[src/rtl/dmem_wbuf_pkg.sv]
// dmem_wbuf_pkg: shared types and constants for the posted-store write buffer.
//   - wbuf_state_e : memory-port FSM states
//   - wbuf_entry_t : one buffered store {word address, data}
//   - word_to_byte : rebuilds a word-aligned byte address from a word address
package dmem_wbuf_pkg;

  localparam int WBUF_DEPTH  = 4;
  localparam int WBUF_DATA_W = 32;
  localparam int WBUF_ADDR_W = 32;
  localparam int WBUF_WORD_W = WBUF_ADDR_W - 2;
  localparam int PTR_W       = $clog2(WBUF_DEPTH);

  typedef enum logic [1:0] {
    IDLE    = 2'd0,
    WR_REQ  = 2'd1,
    RD_REQ  = 2'd2,
    RD_DONE = 2'd3
  } wbuf_state_e;

  typedef struct packed {
    logic [WBUF_WORD_W-1:0] word_addr;
    logic [WBUF_DATA_W-1:0] data;
  } wbuf_entry_t;

  function automatic logic [WBUF_ADDR_W-1:0] word_to_byte(input logic [WBUF_WORD_W-1:0] word_addr);
    return {word_addr, 2'b00};
  endfunction

endpackage

[src/rtl/dmem_wbuf_checker.sv]
// dmem_wbuf_checker: simulation-only protocol checks for dmem_write_buffer.
//   clk, reset       : clock and active-low async reset
//   cpu_wr, cpu_rd   : MEM-stage store/load strobes
//   mem_req, mem_ack : memory handshake
module dmem_wbuf_checker (
  input logic clk,
  input logic reset,
  input logic cpu_wr,
  input logic cpu_rd,
  input logic mem_req,
  input logic mem_ack
);

  // A MEM stage cannot issue a store and a load in the same instruction.
  a_no_wr_rd : assert property (@(posedge clk) disable iff (!reset) !(cpu_wr && cpu_rd))
    else $error("dmem_write_buffer: store and load asserted together; store taken");

  // The request must drop on the edge after its acknowledge.
  a_req_drop : assert property (@(posedge clk) disable iff (!reset) (mem_req && mem_ack) |=> !mem_req)
    else $error("dmem_write_buffer: mem_req still high after mem_ack");

endmodule

[src/rtl/dmem_wbuf_match.sv]
// wbuf_match: associative lookup of a load word address across all buffer slots.
//   valid     : per-slot occupancy
//   entries   : slot contents
//   wr_ptr    : next slot to be written; slot wr_ptr+k is older for smaller k
//   word_addr : load word address
//   hit       : some valid slot matches
//   hit_data  : data of the youngest matching slot
module wbuf_match
  import dmem_wbuf_pkg::*;
#(
  parameter int DEPTH = WBUF_DEPTH,
  parameter int IDX_W = $clog2(DEPTH)
) (
  input  logic [DEPTH-1:0]                valid,
  input  wbuf_entry_t [DEPTH-1:0]         entries,
  input  logic [IDX_W-1:0]                wr_ptr,
  input  logic [WBUF_WORD_W-1:0]          word_addr,
  output logic                            hit,
  output logic [WBUF_DATA_W-1:0]          hit_data
);

  logic                   hit_s;
  logic [WBUF_DATA_W-1:0] data_s;

  // Walk slots oldest-to-youngest (starting at wr_ptr) so the last match, the youngest store, wins.
  always_comb begin
    logic [IDX_W-1:0] idx_s;
    hit_s  = 1'b0;
    data_s = {WBUF_DATA_W{1'b0}};
    idx_s  = {IDX_W{1'b0}};
    for (int k = 0; k < DEPTH; k++) begin
      idx_s = wr_ptr + IDX_W'(k);
      if (valid[idx_s] && (entries[idx_s].word_addr == word_addr)) begin
        hit_s  = 1'b1;
        data_s = entries[idx_s].data;
      end else begin
        hit_s  = hit_s;
        data_s = data_s;
      end
    end
  end

  assign hit      = hit_s;
  assign hit_data = data_s;

endmodule

[src/rtl/dmem_write_buffer.sv]
// dmem_write_buffer: posted-store buffer between MEM stage and a variable-latency data memory.
//   Stores enter a FIFO in zero stall cycles and drain in the background; loads forward from the
//   youngest matching buffered store, otherwise go to memory ahead of pending drains.
//   clk, reset (async active-low)
//   cpu_wr/cpu_rd/cpu_addr/cpu_wdata in, cpu_rdata/cpu_stall out : pipeline side
//   mem_req/mem_we/mem_addr/mem_wdata out (registered), mem_ack/mem_rdata in : memory side
//   buf_empty : no buffered stores
// Entry layout comes from dmem_wbuf_pkg; DATA_W/ADDR_W must stay at the package widths.
module dmem_write_buffer
  import dmem_wbuf_pkg::*;
#(
  parameter int DEPTH  = WBUF_DEPTH,
  parameter int DATA_W = WBUF_DATA_W,
  parameter int ADDR_W = WBUF_ADDR_W
) (
  input  logic              clk,
  input  logic              reset,
  input  logic              cpu_wr,
  input  logic              cpu_rd,
  input  logic [ADDR_W-1:0] cpu_addr,
  input  logic [DATA_W-1:0] cpu_wdata,
  output logic [DATA_W-1:0] cpu_rdata,
  output logic              cpu_stall,
  output logic              mem_req,
  output logic              mem_we,
  output logic [ADDR_W-1:0] mem_addr,
  output logic [DATA_W-1:0] mem_wdata,
  input  logic              mem_ack,
  input  logic [DATA_W-1:0] mem_rdata,
  output logic              buf_empty
);

  localparam int               IDX_W    = $clog2(DEPTH);
  localparam logic [IDX_W:0]   FULL_CNT = (IDX_W+1)'(DEPTH);
  localparam logic [IDX_W:0]   CNT_ONE  = (IDX_W+1)'(1);
  localparam logic [IDX_W-1:0] PTR_ONE  = IDX_W'(1);

  wbuf_state_e            state_r, next_state_s;
  wbuf_entry_t [DEPTH-1:0] buf_r;
  logic [IDX_W-1:0]       wr_ptr_r, rd_ptr_r;
  logic [IDX_W:0]         count_r;
  logic [DEPTH-1:0]       valid_s;
  logic                   hit_s;
  logic [DATA_W-1:0]      hit_data_s;
  logic                   push_s, pop_s, issue_rd_s, issue_wr_s, capture_s, load_miss_s;
  logic                   stall_s;
  logic [DATA_W-1:0]      rdata_s, rd_hold_r;
  logic                   mem_req_r, mem_we_r;
  logic [ADDR_W-1:0]      mem_addr_r;
  logic [DATA_W-1:0]      mem_wdata_r;
  logic                   addr_lsb_unused_s;

  assign addr_lsb_unused_s = ^cpu_addr[1:0];

  // Slot i holds a live store when its distance from the head is below the count.
  always_comb begin
    logic [IDX_W-1:0] offs_s;
    valid_s = {DEPTH{1'b0}};
    offs_s  = {IDX_W{1'b0}};
    for (int i = 0; i < DEPTH; i++) begin
      offs_s     = IDX_W'(i) - rd_ptr_r;
      valid_s[i] = ({1'b0, offs_s} < count_r);
    end
  end

  wbuf_match #(.DEPTH(DEPTH), .IDX_W(IDX_W)) u_match (
    .valid     (valid_s),
    .entries   (buf_r),
    .wr_ptr    (wr_ptr_r),
    .word_addr (cpu_addr[ADDR_W-1:2]),
    .hit       (hit_s),
    .hit_data  (hit_data_s)
  );

  // Full is judged on the registered count, so a store waits one cycle past the freeing ack.
  assign push_s      = cpu_wr && (count_r != FULL_CNT);
  assign load_miss_s = cpu_rd && !cpu_wr && !hit_s;

  // Pipeline-side stall and load data; RD_DONE presents the captured miss data for one cycle.
  always_comb begin
    stall_s = 1'b0;
    rdata_s = {DATA_W{1'b0}};
    if (cpu_wr) begin
      stall_s = (count_r == FULL_CNT);
    end else if (cpu_rd) begin
      if (state_r == RD_DONE) begin
        rdata_s = rd_hold_r;
      end else if (hit_s) begin
        rdata_s = hit_data_s;
      end else begin
        stall_s = 1'b1;
      end
    end else begin
      stall_s = 1'b0;
    end
  end

  // FSM next state and transaction strobes; loads take priority over draining in IDLE.
  always_comb begin
    next_state_s = state_r;
    issue_rd_s   = 1'b0;
    issue_wr_s   = 1'b0;
    pop_s        = 1'b0;
    capture_s    = 1'b0;
    case (state_r)
      IDLE: begin
        if (load_miss_s) begin
          next_state_s = RD_REQ;
          issue_rd_s   = 1'b1;
        end else if (count_r != {(IDX_W+1){1'b0}}) begin
          next_state_s = WR_REQ;
          issue_wr_s   = 1'b1;
        end else begin
          next_state_s = IDLE;
        end
      end
      WR_REQ: begin
        if (mem_ack) begin
          pop_s        = 1'b1;
          next_state_s = IDLE;
        end else begin
          next_state_s = WR_REQ;
        end
      end
      RD_REQ: begin
        if (mem_ack) begin
          capture_s    = 1'b1;
          next_state_s = RD_DONE;
        end else begin
          next_state_s = RD_REQ;
        end
      end
      RD_DONE: next_state_s = IDLE;
      default: next_state_s = IDLE;
    endcase
  end

  // FSM state register.
  always_ff @(posedge clk or negedge reset) begin
    if (!reset) begin
      state_r <= IDLE;
    end else begin
      state_r <= next_state_s;
    end
  end

  // FIFO pointers, occupancy count and storage.
  always_ff @(posedge clk or negedge reset) begin
    if (!reset) begin
      wr_ptr_r <= {IDX_W{1'b0}};
      rd_ptr_r <= {IDX_W{1'b0}};
      count_r  <= {(IDX_W+1){1'b0}};
      for (int i = 0; i < DEPTH; i++) begin
        buf_r[i] <= {($bits(wbuf_entry_t)){1'b0}};
      end
    end else begin
      if (push_s) begin
        buf_r[wr_ptr_r].word_addr <= cpu_addr[ADDR_W-1:2];
        buf_r[wr_ptr_r].data      <= cpu_wdata;
        wr_ptr_r                  <= wr_ptr_r + PTR_ONE;
      end else begin
        wr_ptr_r <= wr_ptr_r;
      end
      if (pop_s) begin
        rd_ptr_r <= rd_ptr_r + PTR_ONE;
      end else begin
        rd_ptr_r <= rd_ptr_r;
      end
      case ({push_s, pop_s})
        2'b10:   count_r <= count_r + CNT_ONE;
        2'b01:   count_r <= count_r - CNT_ONE;
        default: count_r <= count_r;
      endcase
    end
  end

  // Registered memory port and miss-data holding register; the request drops on the ack edge.
  always_ff @(posedge clk or negedge reset) begin
    if (!reset) begin
      mem_req_r   <= 1'b0;
      mem_we_r    <= 1'b0;
      mem_addr_r  <= {ADDR_W{1'b0}};
      mem_wdata_r <= {DATA_W{1'b0}};
      rd_hold_r   <= {DATA_W{1'b0}};
    end else begin
      if (issue_rd_s) begin
        mem_req_r  <= 1'b1;
        mem_we_r   <= 1'b0;
        mem_addr_r <= {cpu_addr[ADDR_W-1:2], 2'b00};
      end else if (issue_wr_s) begin
        mem_req_r   <= 1'b1;
        mem_we_r    <= 1'b1;
        mem_addr_r  <= word_to_byte(buf_r[rd_ptr_r].word_addr);
        mem_wdata_r <= buf_r[rd_ptr_r].data;
      end else if (pop_s || capture_s) begin
        mem_req_r <= 1'b0;
      end else begin
        mem_req_r <= mem_req_r;
      end
      if (capture_s) begin
        rd_hold_r <= mem_rdata;
      end else begin
        rd_hold_r <= rd_hold_r;
      end
    end
  end

  dmem_wbuf_checker u_chk (
    .clk     (clk),
    .reset   (reset),
    .cpu_wr  (cpu_wr),
    .cpu_rd  (cpu_rd),
    .mem_req (mem_req_r),
    .mem_ack (mem_ack)
  );

  // Stall is forced low while reset is asserted so the pipeline sees a quiet interface.
  assign cpu_stall = stall_s & reset;
  assign cpu_rdata = rdata_s;
  assign mem_req   = mem_req_r;
  assign mem_we    = mem_we_r;
  assign mem_addr  = mem_addr_r;
  assign mem_wdata = mem_wdata_r;
  assign buf_empty = (count_r == {(IDX_W+1){1'b0}});

endmodule

[config.mk]
export PLATFORM = asap7
export DESIGN_NAME = dmem_write_buffer
export DESIGN_NICKNAME = d
export VERILOG_FILES = /design/src/rtl/dmem_wbuf_pkg.sv /design/src/rtl/dmem_wbuf_checker.sv /design/src/rtl/dmem_wbuf_match.sv /design/src/rtl/dmem_write_buffer.sv
export SDC_FILE = /design/constraint.sdc
export NUM_CORES = 1
export LEC_CHECK = 0
export BUFFER_PORTS_ARGS = -buffer_cell BUFx3_ASAP7_75t_R
export CELL_PAD_IN_SITES_DETAIL_PLACEMENT = 0
export CELL_PAD_IN_SITES_GLOBAL_PLACEMENT = 1
export CORE_MARGIN = 1
export CORE_UTILIZATION = 40
export CORNER = TC
export CTS_CLUSTER_DIAMETER = 30
export DETAILED_ROUTE_END_ITERATION = 7
export PLACE_DENSITY_LB_ADDON = 0.2
export SLEW_MARGIN = 10
export SYNTH_ARGS = -nofsm -noshare
export SYNTH_HDL_FRONTEND = slang
export SYNTH_SLANG_ARGS = --single-unit
[constraint.sdc]
# times in ps, capacitances in fF
create_clock -name clk -period 693 [get_ports clk]
set_input_delay 34.65 -clock clk [delete_from_list [all_inputs] [get_ports clk]]
set_output_delay 34.65 -clock clk [all_outputs]
set_load 1 [all_outputs]
[asap7_excerpts/config.mk]
# Some lines of asap7/config.mk
# A value set with ?= is a default, which the design's own settings replace.
export DONT_USE_CELLS          = *x1p*_ASAP7* *xp*_ASAP7*
export DONT_USE_CELLS          += SDF* ICG*
export IO_PLACER_H             ?= M4
export IO_PLACER_V             ?= M5
export PLACE_DENSITY ?= 0.60
export MIN_ROUTING_LAYER       ?= M2
export MIN_CLK_ROUTING_LAYER   ?= M4
export MAX_ROUTING_LAYER       ?= M7
[asap7_excerpts/tech.lef]
# Some lines of asap7/lef/asap7_tech_1x_201209.lef
LAYER M1
  TYPE ROUTING ;
  DIRECTION VERTICAL ;
  PITCH 0.036 ;
  WIDTH 0.018 ;
END M1
LAYER M2
  TYPE ROUTING ;
  DIRECTION HORIZONTAL ;
  WIDTH 0.018 ;
  PITCH 0.045 0.036 ;
END M2
LAYER M3
  TYPE ROUTING ;
  DIRECTION VERTICAL ;
  PITCH 0.036 ;
  WIDTH 0.018 ;
END M3
LAYER M4
  TYPE ROUTING ;
  DIRECTION HORIZONTAL ;
  PITCH 0.048 ;
  WIDTH 0.024 ;
END M4
LAYER M5
  TYPE ROUTING ;
  DIRECTION VERTICAL ;
  PITCH 0.048 ;
  WIDTH 0.024 ;
END M5
LAYER M6
  TYPE ROUTING ;
  DIRECTION HORIZONTAL ;
  PITCH 0.064 ;
  WIDTH 0.032 ;
END M6
LAYER M7
  TYPE ROUTING ;
  DIRECTION VERTICAL ;
  PITCH 0.064 ;
  WIDTH 0.032 ;
  TYPE ROUTING ;
  DIRECTION VERTICAL ;
END M7
# Some lines of asap7/lef/asap7sc7p5t_28_R_1x_220121a.lef
SITE asap7sc7p5t
  CLASS CORE ;
  SIZE 0.054 BY 0.270 ;
END asap7sc7p5t
[asap7_excerpts/setRC.tcl]
# Some lines of asap7/setRC.tcl
# Resistance in kohm and capacitance in fF, per um of wire. Final timing uses extracted values instead.
set_layer_rc -layer M2 -resistance 4.62311E-02 -capacitance 1.84542E-01
set_layer_rc -layer M3 -resistance 3.63251E-02 -capacitance 1.53955E-01
set_layer_rc -layer M4 -resistance 2.03083E-02 -capacitance 1.89434E-01
set_layer_rc -layer M5 -resistance 1.93005E-02 -capacitance 1.71593E-01
set_layer_rc -layer M6 -resistance 1.18619E-02 -capacitance 1.76146E-01
set_layer_rc -layer M7 -resistance 1.25311E-02 -capacitance 1.47030E-01
set_wire_rc -signal -resistance 3.23151E-02 -capacitance 1.73323E-01
set_wire_rc -clock -resistance 5.13971E-02 -capacitance 1.44549E-01
[asap7_excerpts/cells.lib]
/* Excerpt of the cell library that the flow read, with its values unchanged. It holds, for a
   selection of cell families, the type with the most total area after synthesis of the first run.
   Some cells of the worst setup path after synthesis of the first run are included. Some of that
   path's arcs have their delay table, with only the index points near the path's slews and loads.
   Where several tables fit an arc's edges, the slowest sets its delay; tables that set no delay on
   this path are left out. The other tables are samples, cut to their first index points. Units and
   nominal conditions, the same in each file, are given once. Everything else is left out. */
/* asap7/lib/NLDM/asap7sc7p5t_AO_RVT_TT_nldm_211120.lib.gz */
library (asap7sc7p5t_AO_RVT_TT_nldm_211120) {
  delay_model : table_lookup;
  capacitive_load_unit (1,ff);
  leakage_power_unit : "1pW";
  time_unit : "1ps";
  voltage_unit : "1V";
  nom_temperature : 25;
  nom_voltage : 0.7;
  operating_conditions (PVT_0P7V_25C) {
    process : 1;
    temperature : 25;
    voltage : 0.7;
  }
  lu_table_template (delay_template_7x7_x1) {
    variable_1 : input_net_transition;
    variable_2 : total_output_net_capacitance;
  }
  power_lut_template (power_template_7x7_x1) {
    variable_1 : input_transition_time;
    variable_2 : total_output_net_capacitance;
  }
  cell (AO21x1_ASAP7_75t_R) {
    area : 0.08748;
    leakage_power () {
      value : 121.333;
    }
    pin (Y) {
      direction : output;
      function : "(A1 * A2) + (B)";
      internal_power () {
        related_pin : "B";
        when : "(!A1 * !A2)";
        rise_power (power_template_7x7_x1) {
          index_1 ("5, 10");
          index_2 ("0.72, 1.44");
          values ( \
            "0.101072, 0.105126", \
            "0.096912, 0.100737" \
          );
        }
      }
    }
    pin (A1) {
      direction : input;
      capacitance : 0.556025;
    }
    pin (A2) {
      direction : input;
      capacitance : 0.57002;
    }
    pin (B) {
      direction : input;
      capacitance : 0.570737;
    }
  }
  cell (AOI221x1_ASAP7_75t_R) {
    area : 0.20412;
    pin (Y) {
      direction : output;
      function : "(!A1 * !B1 * !C) + (!A1 * !B2 * !C) + (!A2 * !B1 * !C) + (!A2 * !B2 * !C)";
      timing () {
        related_pin : "A2";
        timing_sense : negative_unate;
        timing_type : combinational;
        when : "(A1 * B1 * !B2 * !C)";
        cell_rise (delay_template_7x7_x1) {
          index_1 ("5, 10, 20");
          index_2 ("0.72, 1.44");
          values ( \
            "14.4664, 18.6713", \
            "15.8554, 20.0742", \
            "18.1658, 22.3926" \
          );
        }
      }
    }
    pin (A1) {
      direction : input;
      capacitance : 0.882277;
    }
    pin (A2) {
      direction : input;
      capacitance : 0.835462;
    }
    pin (B1) {
      direction : input;
      capacitance : 0.88196;
    }
    pin (B2) {
      direction : input;
      capacitance : 0.841105;
    }
    pin (C) {
      direction : input;
      capacitance : 0.869254;
    }
  }
}
/* asap7/lib/NLDM/asap7sc7p5t_INVBUF_RVT_TT_nldm_220122.lib.gz */
library (asap7sc7p5t_INVBUF_RVT_TT_nldm_211120) {
  lu_table_template (delay_template_7x7_x1) {
    variable_1 : input_net_transition;
    variable_2 : total_output_net_capacitance;
  }
  cell (BUFx2_ASAP7_75t_R) {
    area : 0.0729;
    pin (Y) {
      direction : output;
      function : "A";
      timing () {
        related_pin : "A";
        timing_sense : positive_unate;
        timing_type : combinational;
        cell_rise (delay_template_7x7_x1) {
          index_1 ("10, 20");
          index_2 ("5.76, 11.52, 23.04");
          values ( \
            "28.3809, 39.8884, 62.7182", \
            "31.5351, 43.0399, 65.9169" \
          );
        }
      }
    }
    pin (A) {
      direction : input;
      capacitance : 0.534279;
    }
  }
  cell (BUFx3_ASAP7_75t_R) {
    area : 0.08748;
    pin (Y) {
      direction : output;
      function : "A";
      timing () {
        related_pin : "A";
        timing_sense : positive_unate;
        timing_type : combinational;
        cell_fall (delay_template_7x7_x1) {
          index_1 ("10, 20");
          index_2 ("1.44, 2.88, 5.76");
          values ( \
            "18.3329, 20.5664, 24.3236", \
            "22.0225, 24.2364, 27.9728" \
          );
        }
      }
    }
    pin (A) {
      direction : input;
      capacitance : 0.62959;
    }
  }
}
/* asap7/lib/NLDM/asap7sc7p5t_OA_RVT_TT_nldm_211120.lib.gz */
library (asap7sc7p5t_OA_RVT_TT_nldm_211120) {
  lu_table_template (delay_template_7x7_x1) {
    variable_1 : input_net_transition;
    variable_2 : total_output_net_capacitance;
  }
  cell (OA211x2_ASAP7_75t_R) {
    area : 0.11664;
    leakage_power () {
      value : 158.446;
    }
    pin (Y) {
      direction : output;
      function : "(A1 * B * C) + (A2 * B * C)";
      timing () {
        related_pin : "A2";
        timing_sense : positive_unate;
        timing_type : combinational;
        cell_fall (delay_template_7x7_x1) {
          index_1 ("10, 20, 40");
          index_2 ("1.44, 2.88, 5.76");
          values ( \
            "32.887, 36.8456, 43.1907", \
            "35.7935, 39.7477, 46.1009", \
            "42.454, 46.3592, 52.7151" \
          );
        }
      }
    }
    pin (A1) {
      direction : input;
      capacitance : 0.488092;
    }
    pin (A2) {
      direction : input;
      capacitance : 0.516908;
    }
    pin (B) {
      direction : input;
      capacitance : 0.393812;
    }
    pin (C) {
      direction : input;
      capacitance : 0.404454;
    }
  }
}
/* asap7/lib/NLDM/asap7sc7p5t_SEQ_RVT_TT_nldm_220123.lib */
library (asap7sc7p5t_SEQ_RVT_TT_nldm_220123) {
  lu_table_template (delay_template_7x7) {
    variable_1 : input_net_transition;
    variable_2 : total_output_net_capacitance;
  }
  power_lut_template (passive_power_template_7x1) {
    variable_1 : input_transition_time;
  }
  cell (DFFASRHQNx1_ASAP7_75t_R) {
    area : 0.37908;
    leakage_power () {
      value : 288.555;
    }
    pin (QN) {
      direction : output;
      function : "IQN";
      timing () {
        related_pin : "CLK";
        timing_sense : non_unate;
        timing_type : rising_edge;
        cell_fall (delay_template_7x7) {
          index_1 ("5, 10, 20");
          index_2 ("0.72, 1.44, 2.88");
          values ( \
            "52.3163, 58.133, 67.2161", \
            "54.0278, 59.8579, 68.9454", \
            "57.3852, 63.2169, 72.3062" \
          );
        }
      }
    }
    pin (CLK) {
      direction : input;
      capacitance : 0.462899;
      internal_power () {
        when : "(!D * !RESETN * !SETN * !QN)";
        rise_power (passive_power_template_7x1) {
          index_1 ("5, 10");
          values ( \
            "0.267014, 0.264108" \
          );
        }
      }
    }
    pin (D) {
      direction : input;
      capacitance : 0.561679;
    }
    pin (RESETN) {
      direction : input;
      capacitance : 0.73979;
    }
    pin (SETN) {
      direction : input;
      capacitance : 1.07945;
    }
    ff (IQN,IQNN) {
      clear : "!SETN";
      clocked_on : "CLK";
      next_state : "!D";
      preset : "!RESETN";
    }
  }
}
/* asap7/lib/NLDM/asap7sc7p5t_SIMPLE_RVT_TT_nldm_211120.lib.gz */
library (asap7sc7p5t_SIMPLE_RVT_TT_nldm_211120) {
  lu_table_template (delay_template_7x7_x1) {
    variable_1 : input_net_transition;
    variable_2 : total_output_net_capacitance;
  }
  cell (AND5x1_ASAP7_75t_R) {
    area : 0.11664;
    pin (Y) {
      direction : output;
      function : "(A * B * C * D * E)";
      timing () {
        related_pin : "C";
        timing_sense : positive_unate;
        timing_type : combinational;
        cell_rise (delay_template_7x7_x1) {
          index_1 ("10, 20, 40");
          index_2 ("5.76, 11.52");
          values ( \
            "60.15, 83.6899", \
            "62.0912, 85.6268", \
            "65.6967, 89.2544" \
          );
        }
      }
    }
    pin (A) {
      direction : input;
      capacitance : 0.515454;
    }
    pin (B) {
      direction : input;
      capacitance : 0.467662;
    }
    pin (C) {
      direction : input;
      capacitance : 0.466734;
    }
    pin (D) {
      direction : input;
      capacitance : 0.468173;
    }
    pin (E) {
      direction : input;
      capacitance : 0.505024;
    }
  }
  cell (OR3x1_ASAP7_75t_R) {
    area : 0.08748;
    pin (Y) {
      direction : output;
      function : "(A) + (B) + (C)";
      timing () {
        related_pin : "B";
        timing_sense : positive_unate;
        timing_type : combinational;
        cell_fall (delay_template_7x7_x1) {
          index_1 ("10, 20");
          index_2 ("0.72, 1.44");
          values ( \
            "28.5706, 32.1562", \
            "30.9661, 34.5532" \
          );
        }
      }
    }
    pin (A) {
      direction : input;
      capacitance : 0.591509;
    }
    pin (B) {
      direction : input;
      capacitance : 0.553062;
    }
    pin (C) {
      direction : input;
      capacitance : 0.553348;
    }
  }
}
Word level (Yosys, flattened, before mapping)
Index checks and enable logic that the tools add are counted.
W data, S select, Z words.
{"block": "word_totals", "ff_bits": 355, "latch_bits": 0, "ramBits": 0, "mem_bits_ro": 0, "in_bits": 101, "out_inout_bits": 100, "wordCells": 129, "memories": 0}
{"block": "op_classes", "n_addsub": 10, "n_mul": 0, "div_mod_pow": 0, "order_cmp": 10, "eq_ne": 11, "shift": 0, "mux": 61, "n_bitwise": 2, "reduce_logical": 18}
{"cell": "$bmux W62 S2", "count": 5}
{"cell": "$bwmux W248", "count": 2}
{"cell": "$mux W62", "count": 6}
{"cell": "$mux W32", "count": 11}
{"cell": "$demux W62 S2", "count": 2}
{"cell": "$eq A30 B30 Y1", "count": 4}
{"cell": "$mux W1", "count": 28}
{"cell": "$lt A2 B3 Y1 const B", "count": 5}
{"cell": "$lt A2 B3 Y1", "count": 4}
{"cell": "$bmux W1 S2", "count": 4}
{"cell": "$logic_and A1 B1 Y1", "count": 8}
{"cell": "$pmux W2 S4", "count": 1}
{"cell": "$eq A2 B2 Y1 const B", "count": 3}
{"cell": "$pmux W3 S2", "count": 1}
{"cell": "$reduce_bool A3 Y1", "count": 2}
{"cell": "$add A2 B1 Y2 const B", "count": 2}
{"cell": "$add A2 B2 Y2 const B", "count": 2}
{"cell": "$eq A2 B1 Y1 const B", "count": 2}
{"cell": "$reduce_bool A2 Y1", "count": 2}
{"cell": "$sub A1 B2 Y2 const A", "count": 2}
{"cell": "$sub A2 B2 Y2 const A", "count": 2}
{"cell": "$add A3 B1 Y3 const B", "count": 1}
{"cell": "$eq A3 B3 Y1 const B", "count": 1}
{"cell": "$logic_not A3 Y1", "count": 1}
{"cell": "10 further kinds", "count": 11}

Depth between registers and ports, before layout
Gate-level depths: netlist of the first run.
{"block": "logic_depth", "word_depth": 15, "ltp_mapped": 15, "mapped_depth_nobuf": 9}

Modules after synthesis
A second synthesis of the first run with hierarchy kept.
{"block": "hier_totals", "cells_unflattened": 3595, "area_unflattened_um2": 430.052}
{"module": "dmem_write_buffer", "instances": 1, "cells_per_inst": 1988, "area_per_inst_um2": 273.258, "seq_area_each_um2": 133.815}
{"module": "wbuf_match", "instances": 1, "cells_per_inst": 1607, "area_per_inst_um2": 156.793, "seq_area_each_um2": 0.000}

Worst setup path before layout of the first run
OpenSTA, ideal clock, no wires.
{"block": "synth_timing", "path_kind": "flip-flop to output port", "from": "register wr_ptr_r[0]", "to": "output cpu_rdata[21]", "arrival_ps": 452.7, "required_ps": 658.4, "path_slack_ps": 205.6, "path_stages_with_launch": 15, "path_buffers": 6, "path_cell_list": "DFFASRHQNx1 > BUFx6f > BUFx12f > BUFx6f > BUFx3 > OA211x2 > OR3x1 > AOI221x1 > AND5x1 > AND4x1 > BUFx6f > BUFx2 > AOI211x1 > OA211x2 > OA211x2"}
{"block": "synth_via", "elab_chain_len": 12, "word_cells_on_any_way": 39, "classes_between": "add/sub (3); eq/ne (4); mux (28); reduce/logical (4)"}
{"item": "start, declared", "line": "dmem_write_buffer.sv:40", "text": "logic [IDX_W-1:0] wr_ptr_r, rd_ptr_r;"}
{"item": "start signal, assigned", "line": "dmem_write_buffer.sv:150", "text": "wr_ptr_r <= {IDX_W{1'b0}};"}
{"item": "start signal, assigned", "line": "dmem_write_buffer.sv:160", "text": "wr_ptr_r <= wr_ptr_r + PTR_ONE;"}
{"item": "start signal, assigned", "line": "dmem_write_buffer.sv:162", "text": "wr_ptr_r <= wr_ptr_r;"}
{"item": "$add A2 B1 Y2 / $bmux W62 S2 (equally long branches)", "line": "dmem_wbuf_match.sv:32, dmem_wbuf_match.sv:33, dmem_wbuf_match.sv:35"}
{"item": "$bmux W62 S2 / $mux W62 (equally long branches)", "line": "dmem_wbuf_match.sv:33, dmem_wbuf_match.sv:35"}
{"item": "$mux W62 (not written as such) / $eq A30 B30 Y1 (equally long branches)", "line": "dmem_wbuf_match.sv:33", "text": "if (valid[idx_s] && (entries[idx_s].word_addr == word_addr)) begin"}
{"item": "$eq A30 B30 Y1 / $logic_and A1 B1 Y1 (equally long branches)", "line": "dmem_wbuf_match.sv:33"}
{"item": "$logic_and A1 B1 Y1 (tied with other cells)", "line": "dmem_wbuf_match.sv:33"}
{"item": "$mux W32 / $mux W1 (equally long branches) (3 in a row)", "line": "dmem_wbuf_match.sv:33"}
{"item": "$mux W32 *", "line": "dmem_write_buffer.sv:88", "text": "end else if (hit_s) begin"}
{"item": "$mux W32 *", "line": "dmem_write_buffer.sv:86", "text": "if (state_r == RD_DONE) begin"}
{"item": "$mux W32 *", "line": "dmem_write_buffer.sv:85", "text": "end else if (cpu_rd) begin"}
{"item": "$mux W32 *", "line": "dmem_write_buffer.sv:83", "text": "if (cpu_wr) begin"}
{"item": "end, declared", "line": "dmem_write_buffer.sv:22", "text": "output logic [DATA_W-1:0] cpu_rdata,"}
Every way passes the cells marked *; elsewhere a longest branch is shown, timed or not. The select of a mux whose other input is x is not followed.

Worst setup path in the final report of the first run
{"block": "layout_timing", "from": "register wr_ptr_r[0]", "to": "output cpu_rdata[31]"}
The elaborated chain is that of the path after synthesis.

The excerpt's cells in the synthesized netlist of the first run
{"cell_type": "DFFASRHQNx1", "count": 353, "total_area_um2": 133.815}
{"cell_type": "AO21x1", "count": 556, "total_area_um2": 48.639}
{"cell_type": "OA211x2", "count": 347, "total_area_um2": 40.474}
{"cell_type": "BUFx2", "count": 309, "total_area_um2": 22.526}
{"cell_type": "OR3x1", "count": 74, "total_area_um2": 6.474}
{"cell_type": "BUFx3", "count": 27, "total_area_um2": 2.362}
{"cell_type": "AND5x1", "count": 16, "total_area_um2": 1.866}
{"cell_type": "AOI221x1", "count": 5, "total_area_um2": 1.021}
{"cell_type": "types not in the excerpt (32)", "count": 1907, "total_area_um2": 183.475}
{"cell_type": "total", "count": 3594, "total_area_um2": 440.651}

Cell delays on the worst setup path before layout of the first run
OpenSTA, ideal clock, no wires.
{"block": "synth_launch", "path_kind": "flip-flop to output port", "launch_clock_arrival_ps": 0.0}
{"cell_type": "DFFASRHQNx1", "arc": "CLK to QN", "edges": "rise to fall", "in_slew_ps": 0.0, "load_cap_fF": 1.20, "cell_delay_ps": 54.5}
{"cell_type": "BUFx6f", "arc": "A to Y", "edges": "fall to fall", "in_slew_ps": 25.6, "load_cap_fF": 6.00, "cell_delay_ps": 25.3}
{"cell_type": "BUFx12f", "arc": "A to Y", "edges": "fall to fall", "in_slew_ps": 11.9, "load_cap_fF": 10.55, "cell_delay_ps": 20.8}
{"cell_type": "BUFx6f", "arc": "A to Y", "edges": "fall to fall", "in_slew_ps": 11.6, "load_cap_fF": 8.61, "cell_delay_ps": 22.4}
{"cell_type": "BUFx3", "arc": "A to Y", "edges": "fall to fall", "in_slew_ps": 14.5, "load_cap_fF": 5.14, "cell_delay_ps": 25.1}
{"cell_type": "OA211x2", "arc": "A2 to Y", "edges": "fall to fall", "in_slew_ps": 16.2, "load_cap_fF": 1.65, "cell_delay_ps": 35.3}
{"cell_type": "OR3x1", "arc": "B to Y", "edges": "fall to fall", "in_slew_ps": 16.3, "load_cap_fF": 0.84, "cell_delay_ps": 30.7}
{"cell_type": "AOI221x1", "arc": "A2 to Y", "edges": "fall to rise", "in_slew_ps": 12.8, "load_cap_fF": 0.47, "cell_delay_ps": 15.0}
{"cell_type": "AND5x1", "arc": "C to Y", "edges": "rise to rise", "in_slew_ps": 19.0, "load_cap_fF": 0.57, "cell_delay_ps": 40.7}
{"cell_type": "AND4x1", "arc": "D to Y", "edges": "rise to rise", "in_slew_ps": 15.4, "load_cap_fF": 2.20, "cell_delay_ps": 39.2}
{"cell_type": "BUFx6f", "arc": "A to Y", "edges": "rise to rise", "in_slew_ps": 27.2, "load_cap_fF": 5.72, "cell_delay_ps": 23.9}
{"cell_type": "BUFx2", "arc": "A to Y", "edges": "rise to rise", "in_slew_ps": 13.2, "load_cap_fF": 8.13, "cell_delay_ps": 34.1}
{"cell_type": "AOI211x1", "arc": "A1 to Y", "edges": "rise to fall", "in_slew_ps": 39.2, "load_cap_fF": 0.49, "cell_delay_ps": 20.2}
{"cell_type": "OA211x2", "arc": "A1 to Y", "edges": "fall to fall", "in_slew_ps": 22.4, "load_cap_fF": 0.49, "cell_delay_ps": 33.2}
{"cell_type": "OA211x2", "arc": "A1 to Y", "edges": "fall to fall", "in_slew_ps": 12.3, "load_cap_fF": 1.00, "cell_delay_ps": 32.2}
{"block": "synth_path_end", "arrival_ps": 452.7, "required_ps": 658.3, "path_slack_ps": 205.6}

==> results.txt, run 1 <==
----------------------------------------------------
[Status]
  Result of the run ... finished, violations left
  Failing checks ... setup timing

[Final layout]
  Number of diodes added for antenna fixing ... 0
  Top library cells by usage in the layout, fill and taps aside ... AO21x1_ASAP7_75t_R (556), NAND2x1_ASAP7_75t_R (392), BUFx2_ASAP7_75t_R (377)
  Number of filler instances in the final layout ... 6125
  Most common library cell in the layout ignoring fill and taps ... AO21x1_ASAP7_75t_R
  Area used by multi-input combinational logic ... 268.4 um2
  Number of nets in the final layout ... 4406
  Storage element area ... 133.8 um2
  Count of non-filler cells in the finished layout ... 4628
  Fraction of final layout cells with drive strength greater than 1 ... 0.3737
  Synthesis-to-layout area growth ... 16.13%

[Critical path]
  Type of element capturing the critical path ... output pin
  Setup crit start kind ... flip-flop
  Required time of the critical path ... 658 ps
  Maximum fanout along the worst path ... 54
  Critical path's slowest cell ... DFFASRHQNx1_ASAP7_75t_R
  Largest delay share family, worst path ... simple AND/OR/NAND/NOR gates
  Largest stage delay on the critical path ... 76 ps
  Critical path class ... flip-flop to output pin
  Cell repeated most along the worst path ... OA211x2_ASAP7_75t_R
  Data arrival time of the critical path ... 664 ps
  Combined buffer and inverter count along the critical path ... 4
  Sequence of cells on the critical path ... BUFx6f > BUFx24 > NAND2x2 > OA211x2 > OA33x2 > AND3x1 > AND5x1 > AND3x1 > NAND2x2 > BUFx6f > OA211x2 > OA211x2 > BUFx3

[Routing]
  Final WL ... 13400 um
  First-iteration detailed-routing DRC count ... 961
  DR WL/cell ... about 2.9 um
  Post-detailed-route via-to-cell ratio ... approximately 8
  Post-detailed-route count of antenna-violating nets ... 0
  Total via count after detailed routing ... 36.93k
  DR DRC count ... 0
  Number of search-and-repair iterations in the first detailed-routing pass ... 4

[Timing]
  Unrepaired setup endpoints after global routing ... true
  Period minus WS final ... around 700 ps
  Final Hold Vio Count ... 0
  Final critical-path share of the clock period ... 1.009
  Hold_ws ... a little over 6 ps
  Worst slew margin relative to its limit ... 0.1452
  Final WS setup ... -6.127 ps
  Fmax ... 1430 MHz
  Endpoints failing setup ... 12
  Final count of pins violating max slew ... 0
  Transition at the pin with the smallest max-transition slack ... 273.5 ps
  Post-route setup TNS ... -41.74 ps
  Clock skew after layout ... 13.37 ps

[Placed design]
  Worst slack at placement ... between 80 and 90 ps
  Cell Count Post-Placement ... ~4.2k
  DP Wirelength ... slightly above 8000 um
  Count of input and output buffers ... 196
  Weighted congestion at the end of routability-driven global placement ... 0.6007

[Flow run]
  Max cap viols ... 0

[Die]
  Die height ... 35.19 um
  Cell Rows ... ~120
  Die Width ... 35.19 um
  Effective utilization at floorplan ... 0.4035
  Core Box Area ... 1092 um2
  Die Outline Area ... 1238 um2
  Ports ... 201

[Power and ir drop]
  Switch share ... 0.4354
  Pint ... 3494 uW
  Maximum resistive drop on vdd ... 4644 uV
  Leakage component of the power ... 0.3767 uW
  Sw power ... 2695 uW
  Part of the total power dissipated in the clock network ... 0.086
  Combinational power share ... 0.691
  Power per cell area ... ~12000 nW/um2
  Relative contribution of sequential cells to total power ... 0.224

[Yosys]
  Proportion of synthesized flip-flops having asynchronous set or reset ... 1.000
  Synthesized cell area ... 440.7 um2
  Register bit count reported by yosys ... 353
  Adder-cell share of the synthesized area ... 0
  Sequential cell area fraction in the yosys report ... 0.3037
  Simple logic cell fraction of the synthesized area ... 0.2476
  Primary FF master, synth ... DFFASRHQNx1_ASAP7_75t_R
  Yosys warnings ... 1
  Post-synth cell types ... 40
  Per-instance average area after synthesis ... 0.1226 um2
  Syn Inst Count ... 3594
  Synthesized-area fraction occupied by xor and xnor cells ... 0.04222
  Compound-cell area share of the yosys netlist ... 0.3172
  Main combinational cell family by area after synthesis ... compound AO/OA/AOI/OAI gates

[GRT]
  Number of global-route vias before repair ... 31.44k
  GR Overflow Total ... 0
  Global-route usage over all layers ... 0.1214
  Wire length of the first global-routing pass ... 18750 um
  M3 capacity usage during global routing ... 0.2690
  Highest-utilization routing layer at the global route stage ... M2
  Pin count of the biggest net entering global routing ... 176
  GR Util M4 ... 0.01568
  Fraction of M2 tracks used by global routing ... 0.2858

[Clock tree]
  CTS H-tree lvls ... 1
  Clock root cell ... BUFx8_ASAP7_75t_R
  Clock transition time at the flip-flop clock pins of the worst setup and hold paths ... 17 ps
  CTS tree ... built
  Later-pin clock latency in the skew report ... 105 ps
  Number of buffers inserted during clock tree synthesis ... 24
  Clock tree sinks ... 353
  CTS Buffer Depth ... 3

[Min path]
  Worst min-delay path class ... primary input to flip-flop

----------------------------------------------------
==> synth_stat cells (56+ instances only) <==
master,number,area (um2)
AO21x1_ASAP7_75t_R,556,48.64
XNOR2x2_ASAP7_75t_R,104,16.68
AND2x2_ASAP7_75t_R,169,14.78
BUFx2_ASAP7_75t_R,309,22.53
NAND2x1_ASAP7_75t_R,399,34.90
OA211x2_ASAP7_75t_R,347,40.47
AOI211x1_ASAP7_75t_R,56,9.798
NOR2x1_ASAP7_75t_R,340,29.74
INVx1_ASAP7_75t_R,260,11.37
DFFASRHQNx1_ASAP7_75t_R,353,133.8
OA21x2_ASAP7_75t_R,219,22.35
OR3x1_ASAP7_75t_R,74,6.474
==> kinds of logic (layout without fill, tap and decap cells) <==
| kind of cell | count (synthesis) | count (layout) |
|---|---|---|
| xor+xnor | 116 | 116 |
| flops | 353 | 353 |
| buf+inv | 616 | 991 |
| compound gates | 1327 | 1327 |
| other cells | 2 | 355 |
| simple gates | 1180 | 1180 |
==> layer usage <==
metal / share of wire / vias to the layer above / wire length (um)
M7: 0 / - / 0
M6: 0 / 0 / 0
M5: 0.019 / 0 / 261
M4: 0.077 / 198 / 1026
M3: 0.52 / 2041 / 6925
M2: 0.39 / 21200 / 5187
M1: - / 13490 / -
==> power by group through the flow <==
stage               clock network [uW]  logic [uW]  registers (uW)
floorplan                            0        3540            1330
global placement                     0        3970            1390
detailed placement                   0        3990            1390
CTS                                536        4120            1380
global route                       555        4450            1410
finish                             531        4280            1380
==> final timing paths <==
| path | end | slack [ps] | startpoint | cells after the start |
|---|---|---|---|---|
| hold / removal | buf_r[32] | 6 | cpu_addr[2] | 4 |
| setup / recovery | cpu_rdata[31] | -6 | wr_ptr_r[0] | 13 |
| min in group asynchronous | buf_r[87] | 16 | reset | 6 |
| setup reg to reg | mem_addr[12] | 96 | wr_ptr_r[0] | 13 |
| hold reg to reg | mem_wdata[0] | 57 | mem_wdata[0] | 1 |
| max in group asynchronous | buf_r[231] | 544 | reset | 7 |
==> registers in the layout, indices dropped and copies added, names as in the netlist <==
signal,cells
rd_hold_r,32
count_r,3
buf_r,248
wr_ptr_r,2
rd_ptr_r,2
mem_wdata,32
mem_req,1
mem_addr,30
mem_we,1
state_r,2
==> stage by stage <==
step                power [uW]  instance area [um2]    util
finish                    6189                511.7  0.4685
global route              6411                511.7  0.4685
CTS                       6039                501.8  0.4595
detailed placement        5379                463.0  0.4239
global placement          5368                463.0  0.4239
floorplan                 4864                456.1       -
==> layout make-up <==
class / instances / share of cell area
clock buffer: 35 / 0.01786
clock inverter: 8 / 0.002507
inverter: 261 / 0.02316
multi-input combinational: 2623 / 0.5245
sequential: 353 / 0.2615
tap: 306 / 0.01744
tie: 355 / 0.03034
timing repair buffer: 687 / 0.1227
==> worst register-to-register path, stage delays in order, from the launching register on <==
cell and delay (ps):
DFFASRHQNx1_ASAP7_75t_R 76, BUFx6f_ASAP7_75t_R 30, BUFx3_ASAP7_75t_R 22, BUFx16f_ASAP7_75t_R 31
NAND2x1_ASAP7_75t_R 35, OA211x2_ASAP7_75t_R 30, AO21x1_ASAP7_75t_R 22, XNOR2x2_ASAP7_75t_R 41
OR4x1_ASAP7_75t_R 41, OR5x1_ASAP7_75t_R 56, OA211x2_ASAP7_75t_R 71, NAND2x1_ASAP7_75t_R 38
BUFx3_ASAP7_75t_R 38, AO21x1_ASAP7_75t_R 44
==> repair_timing <==
action	in CTS	in global routing
gates cloned	1	18
setup endpoints to repair	33	33
pin swaps	4	30
endpoints found under the hold margin	399	2
gates resized for setup	24	81
hold buffers	372	2
setup buffers	2	23
(Power assumes the default switching activity.)
==> run 2: changes to the inputs <==
--- a/config.mk
+++ b/config.mk
@@ -5,7 +5,6 @@
 export SDC_FILE = /design/constraint.sdc
 export NUM_CORES = 1
 export LEC_CHECK = 0
-export BUFFER_PORTS_ARGS = -buffer_cell BUFx3_ASAP7_75t_R
 export CELL_PAD_IN_SITES_DETAIL_PLACEMENT = 0
 export CELL_PAD_IN_SITES_GLOBAL_PLACEMENT = 1
 export CORE_MARGIN = 1
@@ -13,7 +12,9 @@
 export CORNER = TC
 export CTS_CLUSTER_DIAMETER = 30
 export DETAILED_ROUTE_END_ITERATION = 7
+export DONT_BUFFER_PORTS = 1
 export PLACE_DENSITY_LB_ADDON = 0.2
+export RECOVER_POWER = 50
 export SLEW_MARGIN = 10
 export SYNTH_ARGS = -nofsm -noshare
 export SYNTH_HDL_FRONTEND = slang
==> results.txt, run 2 (same netlist as run 1, synthesis figures left out) <==
----------------------------------------------------
[Routing]
  DR DRC count ... 0 (unchanged)
  Total via count after detailed routing ... 36.70k (-0.62%)
  M4 Wirelength ... 1128 um (+9.9%)
  Number of search-and-repair iterations in the first detailed-routing pass ... 4 (unchanged)
  Post-detailed-route via-to-cell ratio ... 8.015 (+0.44%)
  M3 WL post-DR ... 6877 um (-0.69%)
  First-iteration detailed-routing DRC count ... 900 (-6.3%)
  Post-detailed-route count of antenna-violating nets ... 0 (unchanged)
  M2 Wirelength ... 5063 um (-2.4%)
  Final WL ... 13360 um (-0.34%)
  DR WL/cell ... 2.917 um (+0.72%)

[Critical path]
  Critical path class ... flip-flop to output pin
  R2R depth ... 12 (-1)
  Capture point of the worst path ... cpu_rdata[1]
  Cell repeated most along the worst path ... OA211x2_ASAP7_75t_R
  Critical path's slowest cell ... OA211x2_ASAP7_75t_R
  Type of element capturing the critical path ... output pin
  R2r setup slk ... 27 ps (-69 ps)
  Maximum fanout along the worst path ... 91 (+69%)
  Setup crit start kind ... flip-flop
  Sequence of cells on the critical path ... BUFx6f > BUFx16f > OA211x2 > AO21x1 > XNOR2x2 > AND4x1 > AND5x2 > BUFx12 > AOI211x1 > OA211x2 > OA211x2
  Data arrival time of the critical path ... 708 ps (+44 ps)
  Reg-to-reg startpoint ... wr_ptr_r[1]
  Launch point of the critical path ... wr_ptr_r[1]
  FF-to-FF End ... mem_addr[25]
  Largest stage delay on the critical path ... 96 ps (+20 ps)
  Required time of the critical path ... 658 ps (about the same)

[Clock tree]
  CTS tree ... built
  Clock transition time at the flip-flop clock pins of the worst setup and hold paths ... 20 ps (+3 ps)
  Clock tree sinks ... 353 (unchanged)
  Later-pin clock latency in the skew report ... 103 ps (-2 ps)
  CTS Buffer Depth ... 3 (unchanged)
  Number of buffers inserted during clock tree synthesis ... 23 (-4.2%)
  CTS H-tree lvls ... 1 (unchanged)
  Clock root cell ... BUFx8_ASAP7_75t_R

[Timing]
  Period minus WS final ... 742.7 ps (+43.56 ps)
  Final critical-path share of the clock period ... 1.072 (+0.06286)
  Clock skew after layout ... 10.87 ps (-2.497 ps)
  Fmax ... 1346 MHz (-5.9%)
  Worst slew margin relative to its limit ... -0.4184 (-0.5636)
  Transition at the pin with the smallest max-transition slack ... 453.9 ps (+180.4 ps)
  Final Hold Vio Count ... 0 (unchanged)
  Final WS setup ... -49.69 ps (-43.56 ps)
  Unrepaired setup endpoints after global routing ... true
  Endpoints failing setup ... 33 (+21)
  Hold_ws ... 5.898 ps (-0.3127 ps)
  Final count of pins violating max slew ... 189 (+189)

[Flow run]
  Max cap viols ... 0 (unchanged)

[Final layout]
  Max reg flops ... 248 (unchanged)
  Storage element area ... 133.8 um2 (unchanged)
  Top reg by flops ... buf_r
  Synthesis-to-layout area growth ... 13.45%
  Number of filler instances in the final layout ... 6117 (-0.13%)
  Area of all placed cells without fillers ... 499.9 um2 (-2.3%)
  Fraction of final layout cells with drive strength greater than 1 ... 0.3663 (-0.007416)
  Top library cells by usage in the layout, fill and taps aside ... AO21x1_ASAP7_75t_R (556), BUFx2_ASAP7_75t_R (553), NAND2x1_ASAP7_75t_R (394)
  Number of diodes added for antenna fixing ... 0 (unchanged)
  Number of nets in the final layout ... 4357 (-1.1%)
  Most common library cell in the layout ignoring fill and taps ... AO21x1_ASAP7_75t_R
  Area used by multi-input combinational logic ... 268.3 um2 (about the same)

[Die]
  Core Box Area ... 1092 um2 (unchanged)
  Effective utilization at floorplan ... 0.4035 (unchanged)
  Die height ... 35.19 um (unchanged)
  Ports ... 201 (unchanged)
  Cell Rows ... 122 (unchanged)
  Die Width ... 35.19 um (unchanged)
  Die Outline Area ... 1238 um2 (unchanged)

[GRT]
  Global-route usage over all layers ... 0.1238 (+0.002489)
  Number of global-route vias before repair ... 31.36k (-0.27%)
  Pin count of the biggest net entering global routing ... 142 (-19%)
  GR Overflow Total ... 0 (unchanged)
  Wire length of the first global-routing pass ... 18970 um (+1.2%)

[Min path]
  Worst min-delay path class ... primary input to flip-flop

[Power and ir drop]
  Maximum resistive drop on vdd ... 5621 uV (+21%)
  Switch share ... 0.4379 (+0.002454)
  Power per cell area ... 12220 nW/um2 (+1.0%)
  Relative contribution of sequential cells to total power ... 0.226 (+0.002)
  Leakage component of the power ... 0.3525 uW (-6.4%)
  Pint ... 3433 uW (-1.8%)
  Sw power ... 2674 uW (-0.77%)
  Part of the total power dissipated in the clock network ... 0.082 (-0.004)
  Combinational power share ... 0.692 (about the same)

[Placed design]
  DP Wirelength ... 8231 um (+2.2%)
  Placed cell area ... 446.8 um2 (-3.5%)
  Count of input and output buffers ... 0 (-100%)
  Weighted congestion at the end of routability-driven global placement ... 0.5918 (-1.5%)
  Worst slack at placement ... 85.68 ps (+0.01260 ps)

[Status]
  Failing checks ... slew limit, setup timing
  Result of the run ... finished, violations left

----------------------------------------------------
-- run 2: timing repair --
item                                   CTS  global route
hold buffers                           543             1
endpoints found under the hold margin  418             1
setup buffers                            1             9
cloned                                   0             6
pin swaps                                0            42
setup endpoints to repair               33            33
-- run 2: cell type report --
| class | count | area share |
|---|---|---|
| clock inverters | 11 | 0.002479 |
| multi-input cells | 2623 | 0.5367 |
| tie cells | 355 | 0.03106 |
| flip-flops and latches | 353 | 0.2677 |
| well taps | 306 | 0.01785 |
| clock buffers | 31 | 0.01633 |
| inverters | 261 | 0.02354 |
| repair buffers | 639 | 0.1044 |
-- run 2: worst min-delay path by stage --
stage	start	cells after the start	to
floorplan	reset	0	buf_r[0]
global placement	reset	1	buf_r[20]
detailed placement	reset	1	rd_hold_r[25]
CTS	cpu_wdata[4]	5	buf_r[190]
global route	cpu_addr[30]	4	buf_r[246]
finish	cpu_addr[30]	4	buf_r[246]
-- run 2: stage by stage --
stage                     utilization  instances  total power, uW  setup TNS (ps)
after detailed placement       0.4091       3975             5293               0
final                          0.4577       4579             6108           -1370
after floorplan                     -       3947             4864               0
after CTS                      0.4542       4561             6041               0
after global routing           0.4577       4579             6331          -783.8
after global placement         0.4091       3975             5280               0
-- run 2: power groups by stage --
stage / logic (uW) / registers, uW / clock network (uW)
detailed placement: 3900 / 1390 / 0
CTS: 4150 / 1380 / 508
finish: 4220 / 1380 / 502
floorplan: 3540 / 1330 / 0
global placement: 3880 / 1400 / 0
global route: 4400 / 1400 / 527
-- run 2: routing by layer --
metal | global-route usage | part of all wire
M5 | 0.01726 | 0.021
M2 | 0.2925 | 0.38
M3 | 0.2695 | 0.51
M4 | 0.01905 | 0.084
M7 | 0 | 0
M6 | 0 | 0.00030
-- run 2: critical path, delay by kind of cell (launching register included) --
| family | cells | cell delay, ps |
|---|---|---|
| compound gates | 5 | 228 |
| simple gates | 2 | 93 |
| buf+inv | 3 | 84 |
| flops | 1 | 62 |
| xor+xnor | 1 | 32 |
==> run 3: changes to the inputs <==
--- a/config.mk
+++ b/config.mk
@@ -8,7 +8,7 @@
 export CELL_PAD_IN_SITES_DETAIL_PLACEMENT = 0
 export CELL_PAD_IN_SITES_GLOBAL_PLACEMENT = 1
 export CORE_MARGIN = 1
-export CORE_UTILIZATION = 40
+export CORE_UTILIZATION = 55
 export CORNER = TC
 export CTS_CLUSTER_DIAMETER = 30
 export DETAILED_ROUTE_END_ITERATION = 7
==> results.txt, run 3 (same netlist as run 1, synthesis figures left out) <==
----------------------------------------------------
[GRT]
  Global-route usage over all layers ... 0.1571 (+0.03324)
  GR Overflow Total ... 0 (unchanged)
  Number of global-route vias before repair ... 32.70k (+4.3%)
  Wire length of the first global-routing pass ... 18400 um (-3.0%)
  Pin count of the biggest net entering global routing ... 214 (+51%)

[Critical path]
  Maximum fanout along the worst path ... 130 (+43%)
  Critical path class ... flip-flop to output pin
  Required time of the critical path ... 658 ps (about the same)
  Sequence of cells on the critical path ... BUFx3 > BUFx24 > OA211x2 > AO21x1 > XNOR2x2 > AND4x1 > AND5x2 > BUFx10 > AO32x1 > OA211x2 > OA211x2
  Type of element capturing the critical path ... output pin
  Cell repeated most along the worst path ... OA211x2_ASAP7_75t_R
  Reg-to-reg startpoint ... wr_ptr_r[0]
  Critical path's slowest cell ... OA211x2_ASAP7_75t_R
  Launch point of the critical path ... wr_ptr_r[0]
  Setup crit start kind ... flip-flop
  Data arrival time of the critical path ... 678 ps (-30 ps)
  Largest stage delay on the critical path ... 80 ps (-16 ps)
  R2R depth ... 13 (+1)

[Clock tree]
  Number of buffers inserted during clock tree synthesis ... 23 (unchanged)
  Clock tree sinks ... 353 (unchanged)
  Clock transition time at the flip-flop clock pins of the worst setup and hold paths ... 17 ps (-3 ps)
  Clock root cell ... BUFx8_ASAP7_75t_R
  CTS Buffer Depth ... 3 (unchanged)
  CTS tree ... built
  Later-pin clock latency in the skew report ... 101 ps (about the same)
  CTS H-tree lvls ... 1 (unchanged)

[Timing]
  Final count of pins violating max slew ... 285 (+51%)
  Period minus WS final ... 713.0 ps (-29.65 ps)
  Unrepaired setup endpoints after global routing ... true
  Hold_ws ... -4.291 ps (-10.19 ps)
  Worst slew margin relative to its limit ... -1.435 (-1.017)
  Final WS setup ... -20.04 ps (+29.65 ps)
  Endpoints failing setup ... 33 (unchanged)
  Clock skew after layout ... 13.06 ps (+2.189 ps)
  Final critical-path share of the clock period ... 1.029 (-0.04279)
  Fmax ... 1402 MHz (+4.2%)
  Transition at the pin with the smallest max-transition slack ... 779.3 ps (+325.4 ps)
  Final Hold Vio Count ... 6 (+6)

[Final layout]
  Most common library cell in the layout ignoring fill and taps ... AO21x1_ASAP7_75t_R
  Number of filler instances in the final layout ... 4252 (-30%)
  Top reg by flops ... buf_r
  Fraction of final layout cells with drive strength greater than 1 ... 0.3630 (-0.003283)
  Number of diodes added for antenna fixing ... 0 (unchanged)
  Synthesis-to-layout area growth ... 12.74%
  Count of non-filler cells in the finished layout ... 4490 (-1.9%)
  Top library cells by usage in the layout, fill and taps aside ... AO21x1_ASAP7_75t_R (556), BUFx2_ASAP7_75t_R (506), NAND2x1_ASAP7_75t_R (381)
  Max reg flops ... 248 (unchanged)
  Number of nets in the final layout ... 4314 (-0.99%)

[Power and ir drop]
  Pint ... 3406 uW (-0.78%)
  Combinational power share ... 0.691 (about the same)
  Sw power ... 2678 uW (+0.12%)
  Power per cell area ... 12250 nW/um2 (+0.24%)
  Part of the total power dissipated in the clock network ... 0.081 (about the same)
  Relative contribution of sequential cells to total power ... 0.228 (+0.002)
  Leakage component of the power ... 0.3533 uW (+0.24%)
  Maximum resistive drop on vdd ... 5929 uV (+5.5%)
  Switch share ... 0.4401 (+0.002231)

[Routing]
  Total via count after detailed routing ... 37.25k (+1.5%)
  First-iteration detailed-routing DRC count ... 1087 (+21%)
  DR WL/cell ... 2.837 um (-2.7%)
  Number of search-and-repair iterations in the first detailed-routing pass ... 4 (unchanged)
  Post-detailed-route count of antenna-violating nets ... 0 (unchanged)
  Final WL ... 12740 um (-4.6%)
  DR DRC count ... 0 (unchanged)
  Post-detailed-route via-to-cell ratio ... 8.296 (+3.5%)

[Placed design]
  Cell Count Post-Placement ... 3916 (-1.5%)
  Count of input and output buffers ... 0 (unchanged)
  Weighted congestion at the end of routability-driven global placement ... 0.6440 (+8.8%)
  DP Wirelength ... 7594 um (-7.7%)

[Die]
  Die height ... 30.31 um (-14%)
  Effective utilization at floorplan ... 0.5557 (+0.1522)
  Ports ... 201 (unchanged)
  Cell Rows ... 104 (-15%)
  Die Outline Area ... 918.4 um2 (-26%)
  Die Width ... 30.31 um (-14%)
  Core Box Area ... 793.0 um2 (-27%)

[Status]
  Failing checks ... hold timing, capacitance limit, slew limit, setup timing
  Result of the run ... finished, violations left

[Min path]
  Worst min-delay path class ... primary input to async pin

[Flow run]
  Max cap viols ... 1 (+1)

----------------------------------------------------
-- run 3: layout make-up --
cell class	instances	area, um2	share of cell area
clock buffers	28	7.873	0.01585
clock inverters	13	1.662	0.003346
inverters	261	11.52	0.02318
multi-input cells	2623	269.1	0.5417
flip-flops and latches	353	133.8	0.2694
well taps	261	7.611	0.01532
tie cells	355	15.53	0.03126
repair buffers	596	49.66	0.09996
-- run 3: worst paths after layout --
| kind | slack, ps | endpoint |
|---|---|---|
| worst min register to register | 58 | mem_wdata[11] |
| worst max-delay path | -20 | cpu_rdata[30] |
| worst max register to register | 23 | mem_addr[4] |
| min in group clk | 3 | buf_r[244] |
| max in group asynchronous | 112 | rd_hold_r[21] |
| worst min-delay path | -4 | mem_addr[23] |
-- run 3: layer usage --
layer	wire, um	track usage
M2	4087	0.3523
M3	6587	0.3463
M4	1598	0.02937
M5	456	0.03325
M6	8	0
M7	0	0
-- run 3: power groups by stage --
stage | registers [uW] | logic [uW] | clock network (uW)
3_3_place_gp | 1390 | 3810 | 0
3_5_place_dp | 1390 | 3860 | 0
4_1_cts | 1380 | 4090 | 496
6_report | 1380 | 4210 | 494
5_1_grt | 1400 | 4350 | 513
2_1_floorplan | 1330 | 3540 | 0
-- run 3: per-stage QoR --
step / setup TNS (ps) / worst slack [ps] / instance area (um2) / power (uW) / utilization
4_1_cts: 0 / 11.13 / 491.0 / 5960 / 0.6191
2_1_floorplan: 0 / 205.6 / 456.1 / 4864 / -
5_1_grt: -334.5 / -16.27 / 496.8 / 6270 / 0.6265
6_report: -542.9 / -20.04 / 496.8 / 6084 / 0.6265
3_5_place_dp: 0 / 76.93 / 444.4 / 5255 / 0.5604
3_3_place_gp: 0 / 83.46 / 444.4 / 5199 / 0.5604
-- run 3: timing repair --
| action | in CTS | in global routing |
|---|---|---|
| pin swaps | 0 | 30 |
| setup buffers | 4 | 14 |
| resized for setup | 8 | 73 |
| setup endpoints to repair | 33 | 33 |
| cloned | 0 | 9 |
| hold buffers | 500 | 1 |
| endpoints found under the hold margin | 616 | 1 |
-- run 3: critical path, delay by kind of cell, from the launching register on --
family                 cells  cell delay [ps]
AO/OA/AOI/OAI              5              200
XOR/XNOR                   1               32
buffers and inverters      3              104
flip-flops                 1               62
AND/OR/NAND/NOR            2               90
